==> src/rtl/fifo_wr_arbiter.sv <==
// Round-robin write-port arbiter for the async FIFO. It grants one requester at a time
// for bursts of up to MAX_BURST words, and fifo_full stalls the burst without ending it.
module fifo_wr_arbiter #(
  parameter  int N_REQ     = 4,
  parameter  int DATA_W    = 8,
  parameter  int MAX_BURST = 4,
  localparam int OWN_W     = $clog2(N_REQ),
  localparam int CNT_W     = $clog2(MAX_BURST + 1)
) (
  input  logic                    clk,
  input  logic                    reset,
  input  logic [N_REQ-1:0]        req,
  input  logic [N_REQ*DATA_W-1:0] req_data,
  input  logic                    fifo_full,
  output logic [N_REQ-1:0]        gnt,
  output logic [OWN_W-1:0]        owner,
  output logic                    busy,
  output logic                    w_en,
  output logic [DATA_W-1:0]       data_in
);

  localparam logic [0:0] S_IDLE  = 1'b0;
  localparam logic [0:0] S_GRANT = 1'b1;

  logic [0:0]       state_q, state_d;
  logic [N_REQ-1:0] gnt_q, gnt_d;
  logic [OWN_W-1:0] owner_q, owner_d;
  logic [OWN_W-1:0] rr_ptr_q, rr_ptr_d;
  logic             busy_q, busy_d;
  logic [CNT_W-1:0] burst_q, burst_d;

  logic [OWN_W-1:0] pick;
  logic             pick_vld;
  logic             burst_last;

  // Search from rr_ptr upwards with wrap; descending loop lets the closest hit win.
  always_comb begin
    pick     = rr_ptr_q;
    pick_vld = 1'b0;
    for (int i = N_REQ - 1; i >= 0; i--) begin
      int unsigned      idx;
      logic [OWN_W-1:0] idx_w;
      idx   = (int'(rr_ptr_q) + i) % N_REQ;
      idx_w = OWN_W'(idx);
      if (req[idx_w]) begin
        pick     = idx_w;
        pick_vld = 1'b1;
      end
    end
  end

  assign w_en       = busy_q & req[owner_q] & ~fifo_full;
  assign data_in    = req_data[owner_q*DATA_W +: DATA_W];
  assign burst_last = (burst_q == CNT_W'(MAX_BURST - 1));

  always_comb begin
    // NOTE: every next-state signal gets a hold default first so no path infers a latch.
    state_d  = state_q;
    gnt_d    = gnt_q;
    owner_d  = owner_q;
    rr_ptr_d = rr_ptr_q;
    busy_d   = busy_q;
    burst_d  = burst_q;
    case (state_q)
      S_IDLE: begin
        if (pick_vld) begin
          owner_d     = pick;
          gnt_d       = '0;
          gnt_d[pick] = 1'b1;
          busy_d      = 1'b1;
          burst_d     = '0;
          state_d     = S_GRANT;
        end
      end
      S_GRANT: begin
        if (w_en) begin
          burst_d = burst_q + 1'b1;
        end
        if (!req[owner_q] || (w_en && burst_last)) begin
          gnt_d    = '0;
          busy_d   = 1'b0;
          rr_ptr_d = (owner_q == OWN_W'(N_REQ - 1)) ? '0 : owner_q + 1'b1;
          state_d  = S_IDLE;
        end
      end
      default: state_d = S_IDLE;
    endcase
  end

  // NOTE: sequential state uses non-blocking assignments so every register samples pre-edge values.
  always_ff @(posedge clk or negedge reset) begin
    if (!reset) begin
      state_q  <= S_IDLE;
      gnt_q    <= '0;
      owner_q  <= '0;
      rr_ptr_q <= '0;
      busy_q   <= 1'b0;
      burst_q  <= '0;
    end else begin
      state_q  <= state_d;
      gnt_q    <= gnt_d;
      owner_q  <= owner_d;
      rr_ptr_q <= rr_ptr_d;
      busy_q   <= busy_d;
      burst_q  <= burst_d;
    end
  end

  assign gnt   = gnt_q;
  assign owner = owner_q;
  assign busy  = busy_q;

endmodule
==> config.mk <==
export PLATFORM = ihp-sg13g2
export DESIGN_NAME = fifo_wr_arbiter
export DESIGN_NICKNAME = d
export VERILOG_FILES = /design/src/rtl/fifo_wr_arbiter.sv
export SDC_FILE = /design/constraint.sdc
export NUM_CORES = 1
export LEC_CHECK = 0
export BUFFER_PORTS_ARGS = -buffer_cell sg13g2_buf_2
export CAP_MARGIN = 10
export CORE_UTILIZATION = 25
export CTS_CLUSTER_DIAMETER = 150
export DETAILED_ROUTE_END_ITERATION = 6
export PLACE_DENSITY_LB_ADDON = 0.1
export SKIP_LAST_GASP = 1
export SLEW_MARGIN = 10
export SYNTH_ARGS = -nofsm -noshare
export SYNTH_HDL_FRONTEND = slang
export SYNTH_SLANG_ARGS = --single-unit
==> constraint.sdc <==
create_clock -name clk -period 1.4 [get_ports clk]
set_input_delay 0.14 -clock clk [delete_from_list [all_inputs] [get_ports clk]]
set_output_delay 0.14 -clock clk [all_outputs]
set_load 0.1 [all_outputs]
======== Word-level counts from Yosys, hierarchy flattened ========
Cells that the tools add are included.
operators by class
  add/subtract/negate cells ............... 5
  multipliers ............................. 0
  divide/modulo/power cells ............... 0
  magnitude comparators ................... 7
  equality and inequality tests ........... 5
  shift operators ......................... 1
  multiplexer cells ....................... 33
  bitwise operators ....................... 4
  reduce and logical (&&, ||, !) cells .... 8
operators by type and width
  cell                                                                                  number
  32-bit by 6-bit indexed part select with 8-bit output                                 1
  2-bit by 3-bit less-than comparator with 1-bit output (second input constant)         6
  1-bit two-way mux                                                                     14
  1-bit binary-select mux with 2-bit select                                             5
  2-bit two-way mux                                                                     5
  4-bit two-way mux                                                                     2
  4-bit case mux with 2 select lines                                                    1
  2-bit AND reduction                                                                   4
  3-bit two-way mux                                                                     2
  3-bit case mux with 2 select lines                                                    1
  2-bit by 1-bit adder with 2-bit output (second input constant)                        2
  2-bit adder (second input constant)                                                   2
  2-bit != test (second input constant)                                                 2
  1-bit case mux with 2 select lines                                                    2
  3-bit by 1-bit adder with 3-bit output (second input constant)                        1
  3-bit by 2-bit == test with 1-bit output (second input constant)                      1
  1-bit bitwise AND                                                                     2
  1-bit demux with 2-bit select                                                         1
  2-bit == test (second input constant)                                                 1
  2-bit by 1-bit greater-or-equal comparator with 1-bit output (second input constant)  1
  1-bit logical AND                                                                     2
  2-bit by 1-bit != test with 1-bit output (second input constant)                      1
  1-bit inverter                                                                        2
  1-bit logical NOT                                                                     1
  1-bit logical OR                                                                      1
storage, ports and cells
  flip-flop bits (word level) ............. 13
  bits in latches ......................... 0
  RAM bits ................................ 0
  bits in read-only memories .............. 0
  bits of input ports ..................... 39
  output and inout bits ................... 16
  logic and storage cells ................. 69
  memories ................................ 0

======== Longest topological paths before layout ========
Gate-level depths: netlist of run 1.
  word-level depth ........................ 13
  mapped depth ............................ 6
  depth with buffers taken out ............ 5

======== Least setup slack after synthesis of run 1 ========
Ideal clock, no wire load.
  kind .................................... flip-flop to flip-flop
  from .................................... reg owner_q[0], in the netlist owner[0]
  to ...................................... reg burst_q[0]
  library setup time ...................... 0.129 ns
  arrival ................................. 1.444 ns
  data required time ...................... 1.271 ns
  path slack .............................. -0.172 ns
  cell stages (with the launch flop) ...... 7
  path buffers ............................ 1
  clock period less this slack ............ 1.572 ns
  cells stage by stage .................... dfrbpq_1 -> buf_8 -> mux4_1 -> and2_1 -> o21ai_1 -> nand2_1 -> o21ai_1
between the ends
  longest elaborated chain between the ends .. 6
RTL lines
  item                                       RTL line  source
  from (decl)                                27        logic [OWN_W-1:0] owner_q, owner_d;
  from (signal assigned)                     102       owner_q <= owner_d;
  1-bit binary-select mux with 2-bit select  52        assign w_en = busy_q & req[owner_q] & ~fifo_full;
  1-bit two-way mux (not written as such)    52
  1-bit bitwise AND (2 in series)            52
  net w_en                                   18        output logic w_en,
  2-bit != test (no source line)             -
  2-bit AND reduction (no source line)       -
  to (signal assigned)                       105       burst_q <= burst_d;
  to (decl)                                  30        logic [CNT_W-1:0] burst_q, burst_d;
The timed path passes the listed nets, and every way through them passes these cells. The select of a mux whose other input is x is not followed.
A chain may end at the register's enable or synchronous reset.

======== Worst setup path after layout of run 1 ========
  from .................................... reg owner_q[0], in the netlist owner[0]
  to ...................................... out data_in[4]
between the ends
  longest elaborated chain between the ends .. 1
RTL lines
  item                                                   RTL line  source
  32-bit by 6-bit indexed part select with 8-bit output  53        assign data_in = req_data[owner_q*DATA_W +: DATA_W];
  to (decl)                                              19        output logic [DATA_W-1:0] data_in
No other way between the ends.

==> key figures, run 1 <==
Run status
  – Outcome: finished clean

Routing
  – Detailed Routing Iterations Pass 1: 4
  – Wire length per cell: 27.6 um
  – DRC: 0
  – WL final: 4090 um
  – Via/cell ratio: 5.74
  – Initial drt markers: 27
  – Final antenna-violating net count: 0
  – DR vias: 849

CTS
  – Root Driver: buf_4
  – Inserted Clock Buffers: 3
  – # resized after CTS: 0
  – Worst-Skew Late Latency: 170 ps
  – Reg clk slew, reported paths: 50 ps
  – CTS tree: done
  – Postcts setup bufs: 0
  – Clk buf depth: 2
  – CTS hold repair buffers: 0
  – Sink Count: 13
  – H-tree depth: 1

Place
  – Gpl congestion: 0.582
  – Post-DP HPWL: 3510 um
  – Port Buffers: 54

GRT
  – Largest net degree at the start of global routing: 9
  – Initial antenna violation count: 0
  – Grt ovf: 0
  – First-pass GRT wire length: 6230 um
  – Vias in the first global route: 952
  – GR Util All Layers: 4.39%

Timing
  – Slew Limit Fails: 0
  – Tmin final: 1270 ps
  – Max-slew headroom: 87.4%
  – # setup viols final: 0
  – Max Fclk: 787 MHz
  – RSZ-0062 raised after global routing: false
  – Max-fanout violation count: 0
  – Final hold slack: 186 ps
  – Setup Skew: 4.61 ps
  – Tightest Pin Transition: 317 ps
  – Final hold violations: 0
  – Final sum of negative setup slack: 0 ps
  – Fin crit share: 90.8%

Floorplanning
  – Die Y: 115 um
  – Core area: 6020 um^2
  – Die area: 13200 um^2
  – Tap Cells: 0
  – Number of top-level pins: 55
  – Initial Util: 26.5%
  – Die Wd: 115 um
  – Cell row count: 20

Setup path
  – Worst EP arrival: 1130 ps
  – Critical path required time: 1260 ps
  – Critical path class: flip-flop to output pin
  – Crit-path max FO: 8
  – Worst setup SP type: flip-flop
  – Crit path capture type: output pin

Yosys
  – Net Count, Synth: 129
  – Yosys Warn Count: 1
  – Yosys cell types: 25
  – Post-Syn Instances: 90
  – Seq/Total Area, Yosys: 39.8%
  – Yosys reg bits: 13
  – Syn Area/Cell: 17.8 um^2
  – Post-Syn Area: 1600 um^2

Min path
  – Worst hold path class: input pin to async pin

Finish
  – Most common cell after layout, fill and taps aside: buf_2
  – # diodes: 0
  – Synth-to-layout area growth: 35.1%
  – Nets: 188
  – Commonest cells after routing, fill and taps aside: buf_2, o21ai_1, nand2_1, dfrbpq_1, mux4_1
  – Share of cells above drive strength 1: 39.9%

Power
  – Leakage: 255 nW
  – Pwr Density: 1200 nW/um^2
  – Power, Total: 0.00260 W
  – Maximum VDD drop: 0.00854 V

Flow run
  – Max-cap viol count: 0
==> state kept, by name (all words and copies together), names as in the netlist <==
| signal | cells |
|---|---|
| busy | 1 |
| owner | 2 |
| gnt | 4 |
| burst_q | 3 |
| rr_ptr_q | 2 |
| state_q | 1 |
==> layer usage <==
metal | share of wire [%] | wire (um) | GRT usage, %
Metal5 | 0 | 0 | 0
Metal4 | 0.78 | 32 | 0
Metal3 | 50 | 2060 | 7.76
Metal2 | 49 | 2000 | 10.0
==> final cells by class <==
class	instances	area (um^2)
repair buffers	57	550
fillers	387	3860
clock inverters	1	5.44
multi-input cells	68	889
inverters	6	32.7
flip-flops and latches	13	639
clock buffers	3	43.5
==> critical path, cell delays in order (launching register included) <==
cell,delay (ps)
dfrbpq_2,240
buf_2,230
mux4_1,280
buf_2,200
==> Yosys cell counts <==
cell type  count  area [um^2]
nand2_1       16          116
o21ai_1       16          145
and3_1         1         12.7
buf_1          1         7.26
inv_1          6         32.7
nor2b_1        2         18.1
a21oi_1        1         9.07
mux4_1         9          343
a22oi_1        1         10.8
nand2b_1       6         54.4
buf_8          1         23.6
or3_1          1         12.7
and4_1         1         14.5
or2_1          1         9.07
a21o_1         1         12.7
and2_1         1         9.07
buf_2          1         9.07
xor2_1         1         14.5
nand3b_1       2         25.4
mux2_1         1         18.1
dfrbpq_1      13          637
xnor2_1        1         14.5
nor4_1         1         10.9
nand3_1        1         9.07
nor2_1         4         29.0
==> report_power, final <==
part	internal, W	total (W)	switching, W
Sequential	0.000721	0.000827	0.000106
Combinational	0.000533	0.00161	0.00108
Clock	0.0000811	0.000157	0.0000761
==> logic make-up after synthesis <==
kind of cell	Yosys count	share of synthesized area, %
simple gates	37	20.1
compound gates	19	11.1
flops	13	39.8
mux	10	22.6
buf+inv	9	4.54
xor+xnor	2	1.82
==> stage by stage <==
step | instance area, um^2 | cells | util (%) | setup slack (ps)
6_report | 2160 | 148 | 35.8 | 129
5_1_grt | 2160 | 148 | 35.8 | 78.3
4_1_cts | 2160 | 148 | 35.8 | 114
3_5_place_dp | 2110 | 144 | 35.0 | 270
3_3_place_gp | 2110 | 144 | 35.0 | 330
2_1_floorplan | 1600 | 90 | - | 6.92
==> path summary, 6_finish.rpt <==
check	endpoint	slack, ps	from	cells past startpoint
max	data_in[4]	130	owner[0]	3
min reg2reg	gnt[0]	290	gnt[0]	2
max in group asynchronous	gnt[0]	910	reset	2
max reg2reg	gnt[3]	340	owner[1]	5
min in group clk	burst_q[2]	250	req[1]	4
min	burst_q[0]	190	reset	1
Note: power is estimated with default switching activity, not from simulation.
==> run 2, diff against run 1 <==
--- a/config.mk
+++ b/config.mk
@@ -5,11 +5,11 @@
 export SDC_FILE = /design/constraint.sdc
 export NUM_CORES = 1
 export LEC_CHECK = 0
-export BUFFER_PORTS_ARGS = -buffer_cell sg13g2_buf_2
 export CAP_MARGIN = 10
 export CORE_UTILIZATION = 25
 export CTS_CLUSTER_DIAMETER = 150
 export DETAILED_ROUTE_END_ITERATION = 6
+export DONT_BUFFER_PORTS = 1
 export PLACE_DENSITY_LB_ADDON = 0.1
 export SKIP_LAST_GASP = 1
 export SLEW_MARGIN = 10
==> key figures, run 2 (synthesis results as in run 1) <==
Finish
  – Filler Cell Count: 415 (+7.2%)
  – Multi-input gate area: 889 um^2 (unchanged)
  – Max reg flops: 4 (unchanged)
  – Share of cells above drive strength 1: 13.8% (-26 points)
  – Fin area: 1860 um^2 (-14%)
  – Commonest cells after routing, fill and taps aside: o21ai_1, nand2_1, dfrbpq_1, mux4_1
  – Synth-to-layout area growth: 16.5%
  – # diodes: 0 (unchanged)
  – Register area: 639 um^2 (unchanged)
  – Nets: 149 (-21%)
  – Final std cells w/o fill: 109 (-26%)

Timing
  – Final hold slack: 56.5 ps (-130 ps)
  – RSZ-0062 raised after global routing: false
  – Max Fclk: 837 MHz (+6.4%)
  – Fin crit share: 85.3% (-5.5 points)
  – Max-fanout violation count: 0 (unchanged)
  – Tightest Pin Transition: 500 ps (+183 ps)
  – Max-slew headroom: 80.0% (-7.3 points)
  – Final hold violations: 0 (unchanged)
  – Tmin final: 1190 ps (-76.4 ps)
  – Final sum of negative setup slack: 0 ps (unchanged)
  – Setup Skew: 3.54 ps (-1.08 ps)
  – Slew Limit Fails: 0 (unchanged)
  – # setup viols final: 0 (unchanged)

Setup path
  – Critical path required time: 1260 ps (about the same)
  – R2R Path End: gnt[2]
  – Worst EP arrival: 1050 ps (-80 ps)
  – Buf/Inv on CP: 2 (unchanged)
  – Critical-path cell list: buf_2 > mux4_1 > buf_2
  – FF-to-FF path depth: 5 (unchanged)
  – CP max-delay cell: mux4_1
  – Crit path from: owner[0]
  – Most Frequent Cell on Critical Path: buf_2
  – R2R setup slack: 350 ps (about the same)
  – Critical path class: flip-flop to output pin
  – Crit-path max FO: 8 (unchanged)
  – Worst r2r src: owner[0]
  – Crit path largest cell delay: 270 ps (about the same)
  – CP top delay family: buffers and inverters
  – Crit path capture type: output pin
  – Worst setup SP type: flip-flop

CTS
  – Worst-Skew Late Latency: 180 ps (about the same)
  – CTS tree: done
  – CTS hold repair buffers: 0 (unchanged)
  – # resized after CTS: 0 (unchanged)
  – Postcts setup bufs: 0 (unchanged)
  – Root Driver: buf_4
  – Reg clk slew, reported paths: 50 ps (about the same)
  – Inserted Clock Buffers: 3 (unchanged)
  – Sink Count: 13 (unchanged)
  – H-tree depth: 1 (unchanged)
  – Clk buf depth: 2 (unchanged)

Floorplanning
  – Number of top-level pins: 55 (unchanged)
  – Die Y: 115 um (unchanged)
  – Tap Cells: 0 (unchanged)
  – Cell row count: 20 (unchanged)
  – Core area: 6020 um^2 (unchanged)
  – Die Wd: 115 um (unchanged)
  – Die area: 13200 um^2 (unchanged)
  – Initial Util: 26.5% (unchanged)

Routing
  – DRC: 0 (unchanged)
  – WL final: 3730 um (-8.9%)
  – Detailed Routing Iterations Pass 1: 3 (-1)
  – Final antenna-violating net count: 0 (unchanged)
  – Initial drt markers: 35 (+30%)
  – Wire length per cell: 34.2 um (+24%)
  – Via/cell ratio: 6.47 (+13%)
  – DR vias: 705 (-17%)

Power
  – Comb pwr share: 63.4% (+1.3 points)
  – Reg power frac: 30.4% (-1.4 points)
  – Clock power frac: 6.1% (about the same)
  – Internal Power: 0.00141 W (+5.4%)
  – Power, Total: 0.00268 W (+3.1%)
  – Psw: 0.00127 W (+0.79%)
  – Pwr Density: 1440 nW/um^2 (+20%)
  – Leakage: 268 nW (+5.1%)
  – Sw Share: 47.5% (-1.1 points)
  – Maximum VDD drop: 0.00594 V (-31%)

GRT
  – Grt ovf: 0 (unchanged)
  – Vias in the first global route: 758 (-20%)
  – Initial antenna violation count: 0 (unchanged)
  – Largest net degree at the start of global routing: 14 (+5)
  – First-pass GRT wire length: 5520 um (-11%)
  – GR Util All Layers: 4.12% (-0.27 points)

Min path
  – Worst hold path class: input pin to async pin

Run status
  – Outcome: finished clean

Place
  – Post-DP Area: 1810 um^2 (-14%)
  – Gpl congestion: 0.625 (+7.3%)
  – Post-DP HPWL: 3180 um (-9.3%)
  – Placed Instances: 105 (-27%)
  – Port Buffers: 0 (-100%)

Flow run
  – Max-cap viol count: 0 (unchanged)
## run 2: cell count changes in the layout (fill, tap and decap cells not counted)
cell / previous run / this run
buf_2: 54 / 4
buf_8: 0 / 7
buf_1: 2 / 7
buf_16: 1 / 0
## run 2: layout make-up
| cell class | instances | area share [%] |
|---|---|---|
| Multi-Input combinational cell | 68 | 47.8 |
| Clock buffer | 3 | 2.34 |
| Clock inverter | 1 | 0.292 |
| Inverter | 6 | 1.75 |
| Timing Repair Buffer | 18 | 13.5 |
| Sequential cell | 13 | 34.3 |
## run 2: worst max-delay path by stage
stage / end / cells past startpoint
after floorplan: burst_q[0] / 6
after global placement: gnt[2] / 5
after detailed placement: gnt[2] / 5
after CTS: data_in[5] / 3
after global routing: data_in[5] / 3
final: data_in[5] / 3
## run 2: power groups by stage
| stage | Sequential, W | Combinational (W) | Clock, W |
|---|---|---|---|
| after floorplan | 0.00111 | 0.00104 | 0 |
| after global placement | 0.000826 | 0.00172 | 0 |
| after detailed placement | 0.000825 | 0.00171 | 0 |
| after CTS | 0.000819 | 0.00172 | 0.000169 |
| after global routing | 0.000834 | 0.00178 | 0.000180 |
| final | 0.000815 | 0.00170 | 0.000165 |
## run 2: through the flow
stage | util (%) | worst slack (ps)
after global routing | 30.9 | 150
after CTS | 30.9 | 186
after detailed placement | 30.1 | 343
after global placement | 30.1 | 361
final | 30.9 | 206
after floorplan | - | 6.92
## run 2: routing by layer
| metal | track usage (%) | wire length (um) | part of all wire, % | vias up |
|---|---|---|---|---|
| Metal5 | 0 | 0 | 0 | - |
| Metal4 | 0 | 3 | 0.080 | 0 |
| Metal3 | 7.87 | 2040 | 55 | 2 |
| Metal2 | 8.65 | 1680 | 45 | 323 |
| Metal1 | - | - | - | 380 |
==> run 3, diff against run 2 <==
--- a/config.mk
+++ b/config.mk
@@ -10,7 +10,7 @@
 export CTS_CLUSTER_DIAMETER = 150
 export DETAILED_ROUTE_END_ITERATION = 6
 export DONT_BUFFER_PORTS = 1
-export PLACE_DENSITY_LB_ADDON = 0.1
+export RECOVER_POWER = 100
 export SKIP_LAST_GASP = 1
 export SLEW_MARGIN = 10
 export SYNTH_ARGS = -nofsm -noshare
==> key figures, run 3 (synthesis results as in run 1) <==
Timing
  – Setup Skew: 3.85 ps (+0.316 ps)
  – Tmin final: 1290 ps (+99.7 ps)
  – Max-fanout violation count: 0 (unchanged)
  – Final hold violations: 0 (unchanged)
  – Max Fclk: 773 MHz (-7.7%)
  – Fin crit share: 92.4% (+7.1 points)
  – Final hold slack: 57.0 ps (+0.508 ps)
  – Slew Limit Fails: 0 (unchanged)
  – Final sum of negative setup slack: 0 ps (unchanged)
  – RSZ-0062 raised after global routing: false
  – Tightest Pin Transition: 429 ps (-71.5 ps)
  – Max-slew headroom: 82.9% (+2.9 points)
  – # setup viols final: 0 (unchanged)

Power
  – Leakage: 270 nW (+0.92%)
  – Pwr Density: 1430 nW/um^2 (-0.34%)
  – Maximum VDD drop: 0.00641 V (+8.0%)

Floorplanning
  – Number of top-level pins: 55 (unchanged)
  – Initial Util: 26.5% (unchanged)
  – Die area: 13200 um^2 (unchanged)
  – Die Y: 115 um (unchanged)
  – Die Wd: 115 um (unchanged)
  – Tap Cells: 0 (unchanged)
  – Core area: 6020 um^2 (unchanged)
  – Cell row count: 20 (unchanged)

CTS
  – H-tree depth: 1 (unchanged)
  – Clk buf depth: 2 (unchanged)
  – Worst-Skew Late Latency: 180 ps (about the same)
  – Reg clk slew, reported paths: 50 ps (about the same)
  – Sink Count: 13 (unchanged)
  – Postcts setup bufs: 0 (unchanged)
  – Root Driver: buf_4
  – # resized after CTS: 0 (unchanged)
  – CTS hold repair buffers: 0 (unchanged)
  – CTS tree: done
  – Inserted Clock Buffers: 3 (unchanged)

Finish
  – Filler Cell Count: 406 (-2.2%)
  – Synth-to-layout area growth: 14.5%
  – # diodes: 0 (unchanged)
  – Final std cells w/o fill: 109 (unchanged)
  – Max reg flops: 4 (unchanged)
  – Share of cells above drive strength 1: 12.8% (-0.92 points)
  – Commonest cells after routing, fill and taps aside: o21ai_1, nand2_1, dfrbpq_1, mux4_1, buf_1
  – Nets: 149 (unchanged)

GRT
  – Initial antenna violation count: 0 (unchanged)
  – GR Util All Layers: 4.22% (+0.096 points)
  – First-pass GRT wire length: 5920 um (+7.3%)
  – Largest net degree at the start of global routing: 14 (unchanged)
  – Vias in the first global route: 790 (+4.2%)
  – Grt ovf: 0 (unchanged)

Setup path
  – Crit path largest cell delay: 310 ps (+40 ps)
  – Critical-path cell list: buf_1 > mux4_1 > buf_8
  – Worst setup SP type: flip-flop
  – CP top delay family: buffers and inverters
  – Crit path capture type: output pin
  – Worst EP arrival: 1150 ps (+100 ps)
  – Crit-path max FO: 8 (unchanged)
  – R2R setup slack: 290 ps (-60 ps)
  – CP max-delay cell: mux4_1
  – Critical path class: flip-flop to output pin
  – Buf/Inv on CP: 2 (unchanged)
  – Critical path required time: 1260 ps (about the same)

Flow run
  – Max-cap viol count: 0 (unchanged)

Routing
  – Wire length per cell: 35.2 um (+2.8%)
  – WL final: 3830 um (+2.8%)
  – DR vias: 727 (+3.1%)
  – Detailed Routing Iterations Pass 1: 4 (+1)
  – DRC: 0 (unchanged)
  – Initial drt markers: 53 (+51%)
  – Via/cell ratio: 6.67 (+3.1%)
  – Final antenna-violating net count: 0 (unchanged)

Place
  – Post-DP HPWL: 3280 um (+2.9%)
  – Gpl congestion: 0.700 (+12%)
  – Placed Instances: 105 (unchanged)
  – Port Buffers: 0 (unchanged)

Run status
  – Outcome: finished clean

Min path
  – Worst hold path class: input pin to async pin
run 3: changes by cell type in the layout (fill, tap and decap cells not counted):
cell / change
buf_1: +1
buf_2: +1
buf_8: -2
run 3: power by group:
group	internal, W	total, W	switching, W
Clock	0.0000813	0.000163	0.0000815
Sequential	0.000721	0.000831	0.000110
Combinational	0.000562	0.00163	0.00107
Total	0.00136	0.00263	0.00126
run 3: area by class of cell:
type                            count  area [um^2]  share of cell area (%)
Multi-Input combinational cell     68          889                    48.6
Timing Repair Buffer               18          221                    12.1
Inverter                            6         32.7                    1.78
Clock inverter                      1         5.44                   0.297
Sequential cell                    13          639                    34.9
Clock buffer                        3         43.5                    2.38
run 3: stage by stage:
| stage | util, % | cell area, um^2 | power (W) | worst slack [ps] |
|---|---|---|---|---|
| after global routing | 30.4 | 1830 | 0.00275 | 22.9 |
| after CTS | 31.1 | 1870 | 0.00272 | 98.9 |
| final | 30.4 | 1830 | 0.00263 | 106 |
| after floorplan | - | 1600 | 0.00215 | 6.92 |
| after global placement | 30.3 | 1830 | 0.00253 | 328 |
| after detailed placement | 30.3 | 1830 | 0.00255 | 303 |
run 3: worst paths after layout:
kind,startpoint,endpoint,cells after the start
min reg2reg,gnt[3],gnt[3],2
max in group asynchronous,reset,gnt[3],0
min in group clk,req[0],burst_q[2],3
min,reset,gnt[1],0
max reg2reg,owner[0],gnt[0],5
max,owner[0],data_in[1],3
run 3: metal layers:
metal / track usage [%] / part of all wire (%) / wire length (um)
Metal5: 0 / 0 / 0
Metal4: 0 / 1.2 / 47
Metal3: 7.48 / 53 / 2020
Metal2: 9.60 / 46 / 1760
